==> src/rtl/spi_slave_ctrl.sv <==
// rtl/spi_slave_ctrl.sv - SPI slave transaction controller (header, data words, optional burst)
module spi_slave_ctrl #(
    parameter int ADDR_W   = 7,
    parameter int DATA_W   = 8,
    parameter int BURST_EN = 1
) (
    input  logic       clk,
    input  logic       reset,
    input  logic       cs_n,
    input  logic       sclk_pos,
    input  logic       sclk_neg,
    input  logic       rw,
    output logic       shift_wren,
    output logic       shift_out,
    output logic       sr_load,
    output logic       addr_wren,
    output logic       addr_inc,
    output logic       dm_wren,
    output logic       miso_en,
    output logic [7:0] word_cnt,
    output logic [2:0] state
);

    localparam int HDR_W = ADDR_W + 1;
    localparam int MAX_W = (HDR_W > DATA_W) ? HDR_W : DATA_W;
    localparam int CNT_W = $clog2(MAX_W + 1);

    localparam logic [CNT_W-1:0] HDR_LAST  = CNT_W'(HDR_W - 1);
    localparam logic [CNT_W-1:0] DATA_LAST = CNT_W'(DATA_W - 1);
    localparam logic             BURST     = (BURST_EN != 0);

    localparam logic [2:0] S_IDLE      = 3'd0;
    localparam logic [2:0] S_ADDR      = 3'd1;
    localparam logic [2:0] S_DECODE    = 3'd2;
    localparam logic [2:0] S_RD_LOAD   = 3'd3;
    localparam logic [2:0] S_RD_SHIFT  = 3'd4;
    localparam logic [2:0] S_WR_SHIFT  = 3'd5;
    localparam logic [2:0] S_WR_COMMIT = 3'd6;
    localparam logic [2:0] S_DONE      = 3'd7;

    logic [2:0]       state_q;
    logic [2:0]       state_d;
    logic [CNT_W-1:0] bit_cnt;
    logic             counting;
    logic             hdr_done;
    logic             rd_done;
    logic             wr_done;
    logic             word_done;

    assign counting  = (state_q == S_ADDR) || (state_q == S_RD_SHIFT) || (state_q == S_WR_SHIFT);
    assign hdr_done  = (state_q == S_ADDR)     && sclk_pos && (bit_cnt == HDR_LAST);
    assign rd_done   = (state_q == S_RD_SHIFT) && sclk_pos && (bit_cnt == DATA_LAST);
    assign wr_done   = (state_q == S_WR_SHIFT) && sclk_pos && (bit_cnt == DATA_LAST);
    // A read word only counts if CS is still low; a raised CS discards it.
    assign word_done = (rd_done && !cs_n) || (state_q == S_WR_COMMIT);

    always_comb begin
        state_d = state_q;
        if (cs_n) begin
            state_d = S_IDLE;
        end else begin
            case (state_q)
                S_IDLE:      state_d = S_ADDR;
                S_ADDR:      if (hdr_done) state_d = S_DECODE;
                S_DECODE:    state_d = rw ? S_RD_LOAD : S_WR_SHIFT;
                S_RD_LOAD:   state_d = S_RD_SHIFT;
                S_RD_SHIFT:  if (rd_done) state_d = BURST ? S_RD_LOAD : S_DONE;
                S_WR_SHIFT:  if (wr_done) state_d = S_WR_COMMIT;
                S_WR_COMMIT: state_d = BURST ? S_WR_SHIFT : S_DONE;
                S_DONE:      state_d = S_DONE;
                default:     state_d = S_IDLE;
            endcase
        end
    end

    always_ff @(posedge clk) begin
        if (reset) begin
            state_q  <= S_IDLE;
            bit_cnt  <= '0;
            word_cnt <= 8'd0;
        end else begin
            state_q <= state_d;
            if (state_d != state_q) begin
                bit_cnt <= '0;
            end else if (counting && sclk_pos) begin
                bit_cnt <= bit_cnt + CNT_W'(1);
            end
            if (state_q == S_IDLE && state_d == S_ADDR) begin
                word_cnt <= 8'd0;
            end else if (word_done && word_cnt != 8'hFF) begin
                word_cnt <= word_cnt + 8'd1;
            end
        end
    end

    assign shift_wren = sclk_pos && ((state_q == S_ADDR) || (state_q == S_WR_SHIFT));
    assign shift_out  = sclk_neg && (state_q == S_RD_SHIFT);
    assign sr_load    = (state_q == S_RD_LOAD);
    assign addr_wren  = (state_q == S_DECODE);
    assign dm_wren    = (state_q == S_WR_COMMIT);
    assign miso_en    = (state_q == S_RD_SHIFT);
    assign addr_inc   = BURST && word_done;
    assign state      = state_q;

endmodule

==> config.mk <==
export PLATFORM = asap7
export DESIGN_NAME = spi_slave_ctrl
export DESIGN_NICKNAME = d
export VERILOG_FILES = /design/src/rtl/spi_slave_ctrl.sv
export SDC_FILE = /design/constraint.sdc
export NUM_CORES = 1
export LEC_CHECK = 0
export BUFFER_PORTS_ARGS = -buffer_cell BUFx2_ASAP7_75t_R
export CORE_ASPECT_RATIO = 1.75
export CORE_MARGIN = 1
export CORE_UTILIZATION = 35
export CORNER = WC
export CTS_BUF_LIST = BUFx16f_ASAP7_75t_R
export DETAILED_ROUTE_END_ITERATION = 10
export PLACE_DENSITY = 0.64
export SYNTH_ARGS = -nofsm -noshare
export SYNTH_HDL_FRONTEND = slang
export SYNTH_SLANG_ARGS = --single-unit
export TNS_END_PERCENT = 20
==> constraint.sdc <==
# times in ps, capacitances in fF
create_clock -name clk -period 470 [get_ports clk]
set_input_delay 47 -clock clk [delete_from_list [all_inputs] [get_ports clk]]
set_output_delay 47 -clock clk [all_outputs]
set_load 2 [all_outputs]
; Word-level counts from Yosys, hierarchy flattened
; Cells that the tools add are included.
[word_totals]
inputBits = 6
elab_cells = 42
ff_bits = 15
[op_classes]
n_mux = 6
eq_ne = 11
add_sub_neg = 2
reduce_logical = 20
[ops]
columns = operator, count
row1 = $pmux 3 s8, 1
row2 = $mux 3, 5
row3 = $eq 3x3->1 const B, 4
row4 = $logic_and 1x1->1, 12
row5 = $add 8x1->8 const B, 1
row6 = $ne 8x8->1 const B, 1
row7 = $eq 3x1->1 const B, 2
row8 = $eq 3x2->1 const B, 2
row9 = $add 4x1->4 const B, 1
row10 = $eq 4x3->1 const B, 1
row11 = $logic_or 1x1->1, 4
row12 = $reduce_or 2->1, 2
row13 = $logic_not 3->1, 1
row14 = $ne 3x3->1, 1
row15 = $logic_not 1->1, 1

; Logic depth before layout (Yosys ltp)
; Gate-level depths: netlist (run 1).
[depth]
ltp_word = 9
depth_mapped = 7

; Least setup slack after synthesis (run 1)
; Ideal clock, no wire load.
[synth_timing]
path_type = register -> register
startpoint = register bit_cnt[1]
endpoint = register word_cnt[6]
stages_incl_launch_ff = 8
arrival_time_ps = 374.5
path_slack_ps = 68.6
period_less_slack_ps = 401.4
setup_time_ps = 26.8
required_ps = 443.2
cell_sequence = DFFHQNx1 -> OR2x6 -> OR5x1 -> AO21x2 -> INVx2 -> AO21x1 -> OA211x2 -> BUFx6f
[synth_between]
word_cells_on_any_way = 15
[synth_lines]
columns = item, line_no
row1 = "start, declared", 43  ; logic [CNT_W-1:0] bit_cnt;
row2 = "start signal, assigned", 86  ; bit_cnt <= bit_cnt + CNT_W'(1);
row3 = $eq 4x3->1, 52  ; assign rd_done = (state_q == S_RD_SHIFT) && sclk_pos && (bit_cnt == DATA_LAST);
row4 = $logic_and 1x1->1, 52
row5 = $logic_and 1x1->1, 55  ; assign word_done = (rd_done && !cs_n) || (state_q == S_WR_COMMIT);
row6 = $logic_or 1x1->1, 55
row7 = net addr_inc, 17  ; output logic addr_inc,
row8 = $logic_and 1x1->1, 90  ; end else if (word_done && word_cnt != 8'hFF) begin
row9 = "end signal, assigned", 91  ; word_cnt <= word_cnt + 8'd1;
row10 = "end, declared", 20  ; output logic [7:0] word_cnt,
; The timed path passes the listed nets, and every way through them passes these cells.
; A chain may end at the register's enable or synchronous reset.

; Worst setup path in the final report (run 1)
[layout_timing]
startpoint = register bit_cnt[1]
endpoint = output addr_inc
[layout_between]
elab_chain_len = 4
[layout_lines]
columns = item, line_no
row1 = $eq 4x3->1, 52
row2 = $logic_and 1x1->1, 52
row3 = $logic_and 1x1->1, 55
row4 = $logic_or 1x1->1, 55
row5 = "end, declared", 17
; No other way between the ends.

==> results.py, run 1 <==
metrics = {
    "critical_path": {
        "r2r.worst_path.cells": 6,
        "crit_start": "bit_cnt[1]",
        "crit_path_max_fanout": 11,
        "required_ps": 423,
        "path_class": "register to output port",
        "r2r_slack_ps": 63,
        "endpoint": "addr_inc",
        "critPathLaunchType": "register",
        "rr_endpoint": "word_cnt[3]",
        "cp-end-kind": "output port",
        "reg2reg_from": "bit_cnt[1]",
        "arrival_ps": 405,
    },
    "cts": {
        "insertion_delay_ps": 49,
        "clock_sink_count": 15,
        "ctsHoldBuffers": 0,
        "root_buffer": "BUFx16f",
        "htree_num_levels": 1,
        "path_clk_slew_ps": 13,
        "cts_setup_buffers": 0,
        "ctsLongestPathBuffers": 2,
        "cts_tree": "built",
        "cts_buffers": 3,
        "cts_resized": 0,
    },
    "cells_and_area": {
        "instances_no_fill": 198,
        "n_antenna_cell": 0,
        "nNetsFinal": 145,
        "syn_to_final_growth_pct": 25.6,
        "drive_above_1_share_pct": 44.9,
    },
    "placement": {
        "hpwlAfterDp_um": 223,
        "place_congestion": 0.489,
        "placed_cells": 194,
        "pre_cts_ws_ps": 58.2,
        "io_buffer_count": 23,
    },
    "outcome": {
        "status": "completed",
    },
    "worst_hold_path": {
        "hp-class": "primary input to register",
    },
    "detailed_routing": {
        "wire_per_inst_um": 1.35,
        "remaining_drc_errors": 0,
        "wl_m2_um": 81,
        "drt_iter0_markers": 18,
        "routed-wl-m4_um": 21,
        "wirelength_um": 268,
        "drt-vias-per-instance": 5.41,
        "via_count": 1071,
        "wl_m3_um": 149,
        "drt_pre_antenna_iters": 2,
        "drtAntennaViolNets": 0,
    },
    "sta": {
        "slew_viol_final": 0,
        "tns_ps": 0,
        "worst_pin_slew_ps": 85.2,
        "hold_violations": 0,
        "skew_ps": 1.80,
        "fmax_mhz": 2210,
        "finalSetupViolations": 0,
        "relSlewSlack_pct": 73.4,
        "setup_ws_ps": 17.9,
        "fin_crit_ps": 452,
        "post-route-period-util_pct": 96.2,
        "rsz0062_at_grt": "false",
    },
    "synthesis": {
        "synthesis.area_sq_um": 14.1,
        "synth_seq_cells": 15,
        "async_flop_share_pct": 0,
        "ys_warn_count": 1,
        "synth_nets": 125,
        "yosys-top-cells-area": "DFFHQNx1 31%, OA211x2 5.8%, AND2x2 5.0%",
        "yosysSeqAreaShare_pct": 31.1,
        "synthCells": 119,
        "synth_common_cells": "15 x DFFHQNx1, 14 x INVx1, 8 x AND2x2",
        "yosysMostFrequentCell": "DFFHQNx1",
        "yosys.cell_types.count": 32,
        "synth_flop_cell": "DFFHQNx1",
        "syn_avg_cell_area_sq_um": 0.118,
        "synth_area_leader_cell": "DFFHQNx1",
        "synth_top_area_share_pct": 31.1,
    },
    "pwr": {
        "p_per_area_nw_per_um2": 4660,
        "leakage_nw": 241,
        "ir_worst_vdd_v": 0.00253,
    },
    "die": {
        "start_util_pct": 36.6,
        "dieHeight_um": 10.4,
        "die_w_um": 6.79,
        "design.core.area_sq_um": 38.5,
        "rows": 30,
        "dieArea_sq_um": 70.5,
        "io_pins": 24,
    },
    "global_route": {
        "track_usage_pct": 5.04,
        "grt_overflow_total": 0,
        "grt_pass1_vias": 1055,
        "grt_max_degree": 12,
        "grt_pass1_wl_um": 450,
    },
    "flow_run": {
        "cap_violations": 0,
    },
}
-- cell families (layout without fill, tap and decap cells) --
group	count (synthesis)	in the layout	share of synthesized area [%]
AND/OR/NAND/NOR	48	48	32.2
AO/OA/AOI/OAI	27	27	21.8
buffers and inverters	27	46	12.6
flip-flops	15	15	31.1
XOR/XNOR	2	2	2.28
-- metrics by stage --
step	power (W)	area, sq um	util, %	hold WS [ps]
after detailed placement	0.0000359	16.7	43.3	86.0
after CTS	0.0000827	17.7	45.9	61.8
after floorplan	0.0000345	14.1	-	71.6
after global placement	0.0000359	16.7	43.3	83.4
after global routing	0.0000843	17.7	45.9	62.7
final	0.0000823	17.7	45.9	61.4
-- routing by layer --
layer  track usage (%)  vias to the layer above  part of all wire [%]
M3                10.9                       48                    56
M1                   -                      441                     -
M2                8.68                      564                    30
M6                   0                        0                     0
M4                1.82                       18                   7.8
M7                   0                        -                     0
M5                2.87                        0                   6.0
-- cell type report --
cell class / count / area [sq um]
Fill cell: 220 / 20.8
Inverter: 17 / 0.802
Sequential cell: 15 / 4.37
Tap cell: 60 / 1.75
Clock buffer: 3 / 0.962
Multi-Input combinational cell: 77 / 7.92
Timing Repair Buffer: 25 / 1.82
Clock inverter: 1 / 0.0437
-- power by group --
group | total [W] | switching [W] | internal [W]
Clock | 0.0000471 | 0.0000123 | 0.0000347
Sequential | 0.0000306 | 0.000000255 | 0.0000303
Combinational | 0.00000464 | 0.00000240 | 0.00000206
-- sequential cells by signal, indices dropped and copies added (netlist names) --
| register | count |
|---|---|
| bit_cnt | 4 |
| state | 3 |
| word_cnt | 8 |
-- worst max-delay path, cell delays in order, from the launching register on --
cell and delay, ps:
DFFHQNx1 93, OR2x6 53, OR5x1 73, AO21x2 61, INVx2 34, BUFx2 40
-- worst min path at each step --
| stage | from | to | slack [ps] | cells past startpoint |
|---|---|---|---|---|
| 6_report | reset | state[1] | 61 | 3 |
| 5_1_grt | reset | word_cnt[7] | 63 | 3 |
| 4_1_cts | reset | state[1] | 62 | 3 |
| 3_5_place_dp | word_cnt[7] | word_cnt[7] | 86 | 1 |
| 3_3_place_gp | word_cnt[7] | word_cnt[7] | 83 | 1 |
| 2_1_floorplan | reset | word_cnt[3] | 72 | 2 |
-- placed cells by master, fill, tap and decap left out --
master / Yosys / final
OR3x1: 6 / 6
INVx1: 14 / 15
OR4x2: 3 / 3
AND2x2: 8 / 8
AO32x1: 1 / 1
AOI211x1: 2 / 2
AO221x1: 1 / 1
INVx3: 1 / 1
AND3x2: 1 / 1
OR2x2: 4 / 4
AND4x1: 1 / 1
BUFx16f: 0 / 3
AO21x2: 1 / 1
BUFx2: 3 / 25
OR2x6: 1 / 1
INVx2: 2 / 2
NOR2x1: 7 / 7
XNOR2x2: 1 / 1
NAND2x1: 4 / 4
XOR2x2: 1 / 1
OA211x2: 7 / 7
OR5x1: 2 / 2
AO21x1: 6 / 6
DFFHQNx1: 15 / 15
OR2x4: 1 / 1
OAI21x1: 3 / 3
AND3x1: 7 / 7
OR4x1: 3 / 3
AOI21x1: 3 / 3
OA21x2: 3 / 3
Note: power is estimated with default switching activity, not from simulation.
==> inputs of run 2 (changes only) <==
- BUFFER_PORTS_ARGS: -buffer_cell BUFx2_ASAP7_75t_R -> -buffer_cell BUFx3_ASAP7_75t_R
- SETUP_SLACK_MARGIN: unset -> 15.0
==> results.py, run 2 (synthesized netlist as in run 1, its figures left out) <==
metrics = {
    "placement": {
        "hpwlAfterDp_um": 221,
        "place_congestion": 0.514,
        "io_buffer_count": 23,
        "pre_cts_ws_ps": 57.5,
    },
    "cts": {
        "path_clk_slew_ps": 13,
        "insertion_delay_ps": 49,
        "ctsLongestPathBuffers": 2,
        "clock_sink_count": 15,
        "root_buffer": "BUFx16f",
        "cts_setup_buffers": 0,
        "cts_buffers": 3,
        "htree_num_levels": 1,
        "cts_resized": 0,
        "ctsHoldBuffers": 0,
        "cts_tree": "built",
    },
    "detailed_routing": {
        "wl_m2_um": 91,
        "via_count": 1069,
        "routed-wl-m4_um": 23,
        "drtAntennaViolNets": 0,
        "drt_iter0_markers": 7,
        "drt_pre_antenna_iters": 2,
        "remaining_drc_errors": 0,
        "wirelength_um": 271,
        "wl_m3_um": 145,
        "wire_per_inst_um": 1.36,
        "drt-vias-per-instance": 5.37,
    },
    "critical_path": {
        "required_ps": 423,
        "crit_path_max_fanout": 11,
        "max_stage_delay_ps": 83,
        "crit_buf_inv": 2,
        "arrival_ps": 387,
        "cp-end-kind": "output port",
        "slowest_stage": "DFFHQNx1",
        "path_class": "register to output port",
        "cp_top_family": "simple AND/OR/NAND/NOR gates",
        "path_cells": "OR2x6, OR5x1, AO21x2, INVx2, BUFx3",
        "critPathLaunchType": "register",
    },
    "sta": {
        "tns_ps": 0,
        "fmax_mhz": 2300,
        "hold_violations": 0,
        "finalSetupViolations": 0,
        "setup_ws_ps": 35.6,
        "worst_pin_slew_ps": 86.4,
        "relSlewSlack_pct": 73.0,
        "skew_ps": 1.86,
        "slew_viol_final": 0,
        "post-route-period-util_pct": 92.4,
        "rsz0062_at_grt": "false",
        "fin_crit_ps": 434,
    },
    "pwr": {
        "p_per_area_nw_per_um2": 4600,
        "leakage_nw": 264,
        "ir_worst_vdd_v": 0.00265,
    },
    "global_route": {
        "grt_pass1_wl_um": 461,
        "grt_pass1_vias": 1076,
        "grt_overflow_total": 0,
        "grt_max_degree": 12,
        "track_usage_pct": 5.17,
    },
    "cells_and_area": {
        "largest_reg_flops": 8,
        "nNetsFinal": 146,
        "final_common_cell": "BUFx3",
        "syn_to_final_growth_pct": 28.5,
        "top_register": "word_cnt",
        "drive_above_1_share_pct": 45.3,
        "layout_common_cells": "23 x BUFx3, 15 x INVx1, 15 x DFFHQNx1, 8 x AND2x2",
        "n_antenna_cell": 0,
    },
    "flow_run": {
        "cap_violations": 0,
    },
    "outcome": {
        "status": "completed",
    },
    "die": {
        "dieHeight_um": 10.4,
        "dieArea_sq_um": 70.5,
        "die_w_um": 6.79,
        "design.core.area_sq_um": 38.5,
        "start_util_pct": 36.6,
        "rows": 30,
        "io_pins": 24,
    },
    "worst_hold_path": {
        "hp-class": "primary input to register",
    },
}
run 2: cell types whose count changed in the layout (fill, tap and decap cells not counted), sizes merged:
cell | previous run | this run
BUF | 28 | 29
run 2: layout make-up:
type,instances,area (sq um)
Fill cell,216,20.4
Multi-Input combinational cell,77,7.92
Tap cell,60,1.75
Clock inverter,1,0.0437
Sequential cell,15,4.37
Clock buffer,3,0.962
Inverter,17,0.802
Timing Repair Buffer,26,2.23
run 2: path summary, 6_finish.rpt:
path | start | end | slack (ps) | cells past startpoint
max reg2reg | bit_cnt[2] | word_cnt[3] | 78 | 6
max | bit_cnt[2] | addr_inc | 36 | 5
min reg2reg | word_cnt[7] | word_cnt[7] | 83 | 1
min | reset | state[1] | 55 | 3
run 2: through the flow:
step	total power [W]	utilization, %	std cells	cell area (sq um)	hold WS, ps
4_1_cts	0.0000832	46.8	198	18.0	54.8
5_1_grt	0.0000849	47.0	199	18.1	56.1
3_3_place_gp	0.0000362	44.2	194	17.0	82.8
3_5_place_dp	0.0000362	44.2	194	17.0	83.5
6_report	0.0000831	47.0	199	18.1	54.8
2_1_floorplan	0.0000345	-	119	14.1	71.6
run 2: metal layers:
layer  global-route usage, %  up-vias  part of all wire (%)
M1                         -      443                     -
M2                      9.98      563                    34
M3                      10.6       47                    54
M4                      2.20       16                   8.5
M5                      2.30        0                   4.1
M6                         0        0                     0
M7                         0        -                     0
run 2: worst reg2reg max path, stage delays in order (launching register included):
cell      delay, ps
DFFHQNx1         83
OR2x6            49
OR5x1            72
AO21x2           61
INVx2            36
AO21x1           33
AND3x2           40
run 2: where the power goes:
part,internal [W],switching (W),leakage (nW)
sequential,0.0000303,0.000000242,37.9
clock,0.0000348,0.0000128,21.6
combinational,0.00000233,0.00000248,205
==> inputs of run 3 (changes only) <==
- CORE_UTILIZATION: 35 -> 50
- PLACE_DENSITY: 0.64 -> 0.82
- clock period: 470 -> 462 ps (I/O delays scaled with it)
==> results.py, run 3 (synthesized netlist as in run 1, its figures left out) <==
metrics = {
    "cells_and_area": {
        "syn_to_final_growth_pct": 26.4,
        "top_register": "word_cnt",
        "layout_common_cells": "23 x BUFx3, 15 x INVx1, 15 x DFFHQNx1, 8 x AND2x2",
        "nNetsFinal": 146,
        "largest_reg_flops": 8,
        "fillers": 141,
        "final_common_cell": "BUFx3",
        "final_core_util_pct": 66.8,
        "n_antenna_cell": 0,
        "drive_above_1_share_pct": 45.3,
    },
    "critical_path": {
        "cp-end-kind": "output port",
        "critPathLaunchType": "register",
        "r2r.worst_path.cells": 6,
        "path_class": "register to output port",
        "arrival_ps": 390,
        "reg2reg_from": "bit_cnt[2]",
        "crit_path_max_fanout": 11,
        "rr_endpoint": "word_cnt[3]",
        "r2r_slack_ps": 64,
        "required_ps": 416,
    },
    "global_route": {
        "track_usage_pct": 6.95,
        "grt_max_degree": 12,
        "grt_pass1_wl_um": 459,
        "grt_pass1_vias": 1080,
        "grt_overflow_total": 0,
    },
    "sta": {
        "rsz0062_at_grt": "false",
        "post-route-period-util_pct": 94.4,
        "whs_ps": 52.2,
        "relSlewSlack_pct": 72.1,
        "tns_ps": 0,
        "fmax_mhz": 2290,
        "hold_violations": 0,
        "slew_viol_final": 0,
        "worst_pin_slew_ps": 89.4,
        "setup_ws_ps": 26.0,
        "finalSetupViolations": 0,
        "fin_crit_ps": 436,
        "skew_ps": 1.68,
    },
    "die": {
        "rows": 25,
        "start_util_pct": 52.9,
        "io_pins": 24,
        "die_w_um": 6.01,
        "design.core.area_sq_um": 26.6,
        "dieArea_sq_um": 54.2,
        "dieHeight_um": 9.02,
    },
    "placement": {
        "io_buffer_count": 23,
        "place_congestion": 0.532,
        "pre_cts_ws_ps": 47.1,
        "hpwlAfterDp_um": 236,
    },
    "worst_hold_path": {
        "hold_end": "state[1]",
        "hold_depth": 3,
        "holdCritStartpoint": "reset",
        "hp-class": "primary input to register",
    },
    "detailed_routing": {
        "drtAntennaViolNets": 0,
        "drt_pre_antenna_iters": 1,
        "drt_iter0_markers": 0,
        "wirelength_um": 296,
        "via_count": 1116,
        "remaining_drc_errors": 0,
        "drt-vias-per-instance": 5.90,
        "wire_per_inst_um": 1.57,
    },
    "cts": {
        "path_clk_slew_ps": 13,
        "ctsHoldBuffers": 0,
        "cts_buffers": 3,
        "htree_num_levels": 1,
        "root_buffer": "BUFx16f",
        "ctsLongestPathBuffers": 2,
        "clock_sink_count": 15,
        "insertion_delay_ps": 49,
        "cts_tree": "built",
    },
    "flow_run": {
        "cap_violations": 0,
    },
    "outcome": {
        "status": "completed",
    },
    "pwr": {
        "ir_worst_vdd_v": 0.00196,
        "p_per_area_nw_per_um2": 4710,
        "leakage_nw": 264,
    },
}
## run 3: worst max path at each step
stage                     startpoint     endpoint  slack, ps  cells past startpoint
after floorplan           bit_cnt[1]  word_cnt[6]         61                      7
after global placement    bit_cnt[1]  word_cnt[3]         55                      6
after detailed placement  bit_cnt[1]  word_cnt[3]         47                      6
after CTS                 bit_cnt[2]     addr_inc         28                      5
after global routing      bit_cnt[2]     addr_inc         17                      5
final                     bit_cnt[2]     addr_inc         26                      5
## run 3: cell type report
type,instances,area (sq um),area share [%]
clock inverters,1,0.0437,0.246
clock buffers,3,0.962,5.41
flip-flops and latches,15,4.37,24.6
inverters,17,0.802,4.51
repair buffers,26,2.23,12.5
well taps,50,1.46,8.20
multi-input cells,77,7.92,44.5
## run 3: power breakdown
part	internal [W]	switching (W)	total [W]	leakage (nW)
logic	0.00000237	0.00000252	0.00000510	205
registers	0.0000308	0.000000286	0.0000311	37.9
clock network	0.0000353	0.0000122	0.0000475	21.6
## run 3: metal layers
metal	track usage [%]	routed length, um	share of wire [%]	vias to the layer above
M7	0	0	0	-
M6	0	0	0	0
M5	3.28	10	3.4	0
M4	3.61	31	10	12
M3	16.9	175	59	67
M2	9.45	79	27	594
M1	-	-	-	443
## run 3: per-stage QoR
| stage | power (W) | instances | instance area (sq um) |
|---|---|---|---|
| final | 0.0000838 | 189 | 17.8 |
| after global routing | 0.0000855 | 189 | 17.8 |
| after CTS | 0.0000842 | 189 | 17.8 |
| after detailed placement | 0.0000369 | 184 | 16.7 |
| after global placement | 0.0000367 | 184 | 16.7 |
| after floorplan | 0.0000351 | 119 | 14.1 |
## run 3: what timing repair did
action	CTS	global route
resized for setup	0	0
endpoints found under the setup margin	1	0
setup buffers	1	0
## run 3: worst max-delay path, cell delays in order, from the launching register on
cell and delay (ps):
DFFHQNx1 83, OR2x6 49, OR5x1 72, AO21x2 61
INVx2 36, BUFx3 37
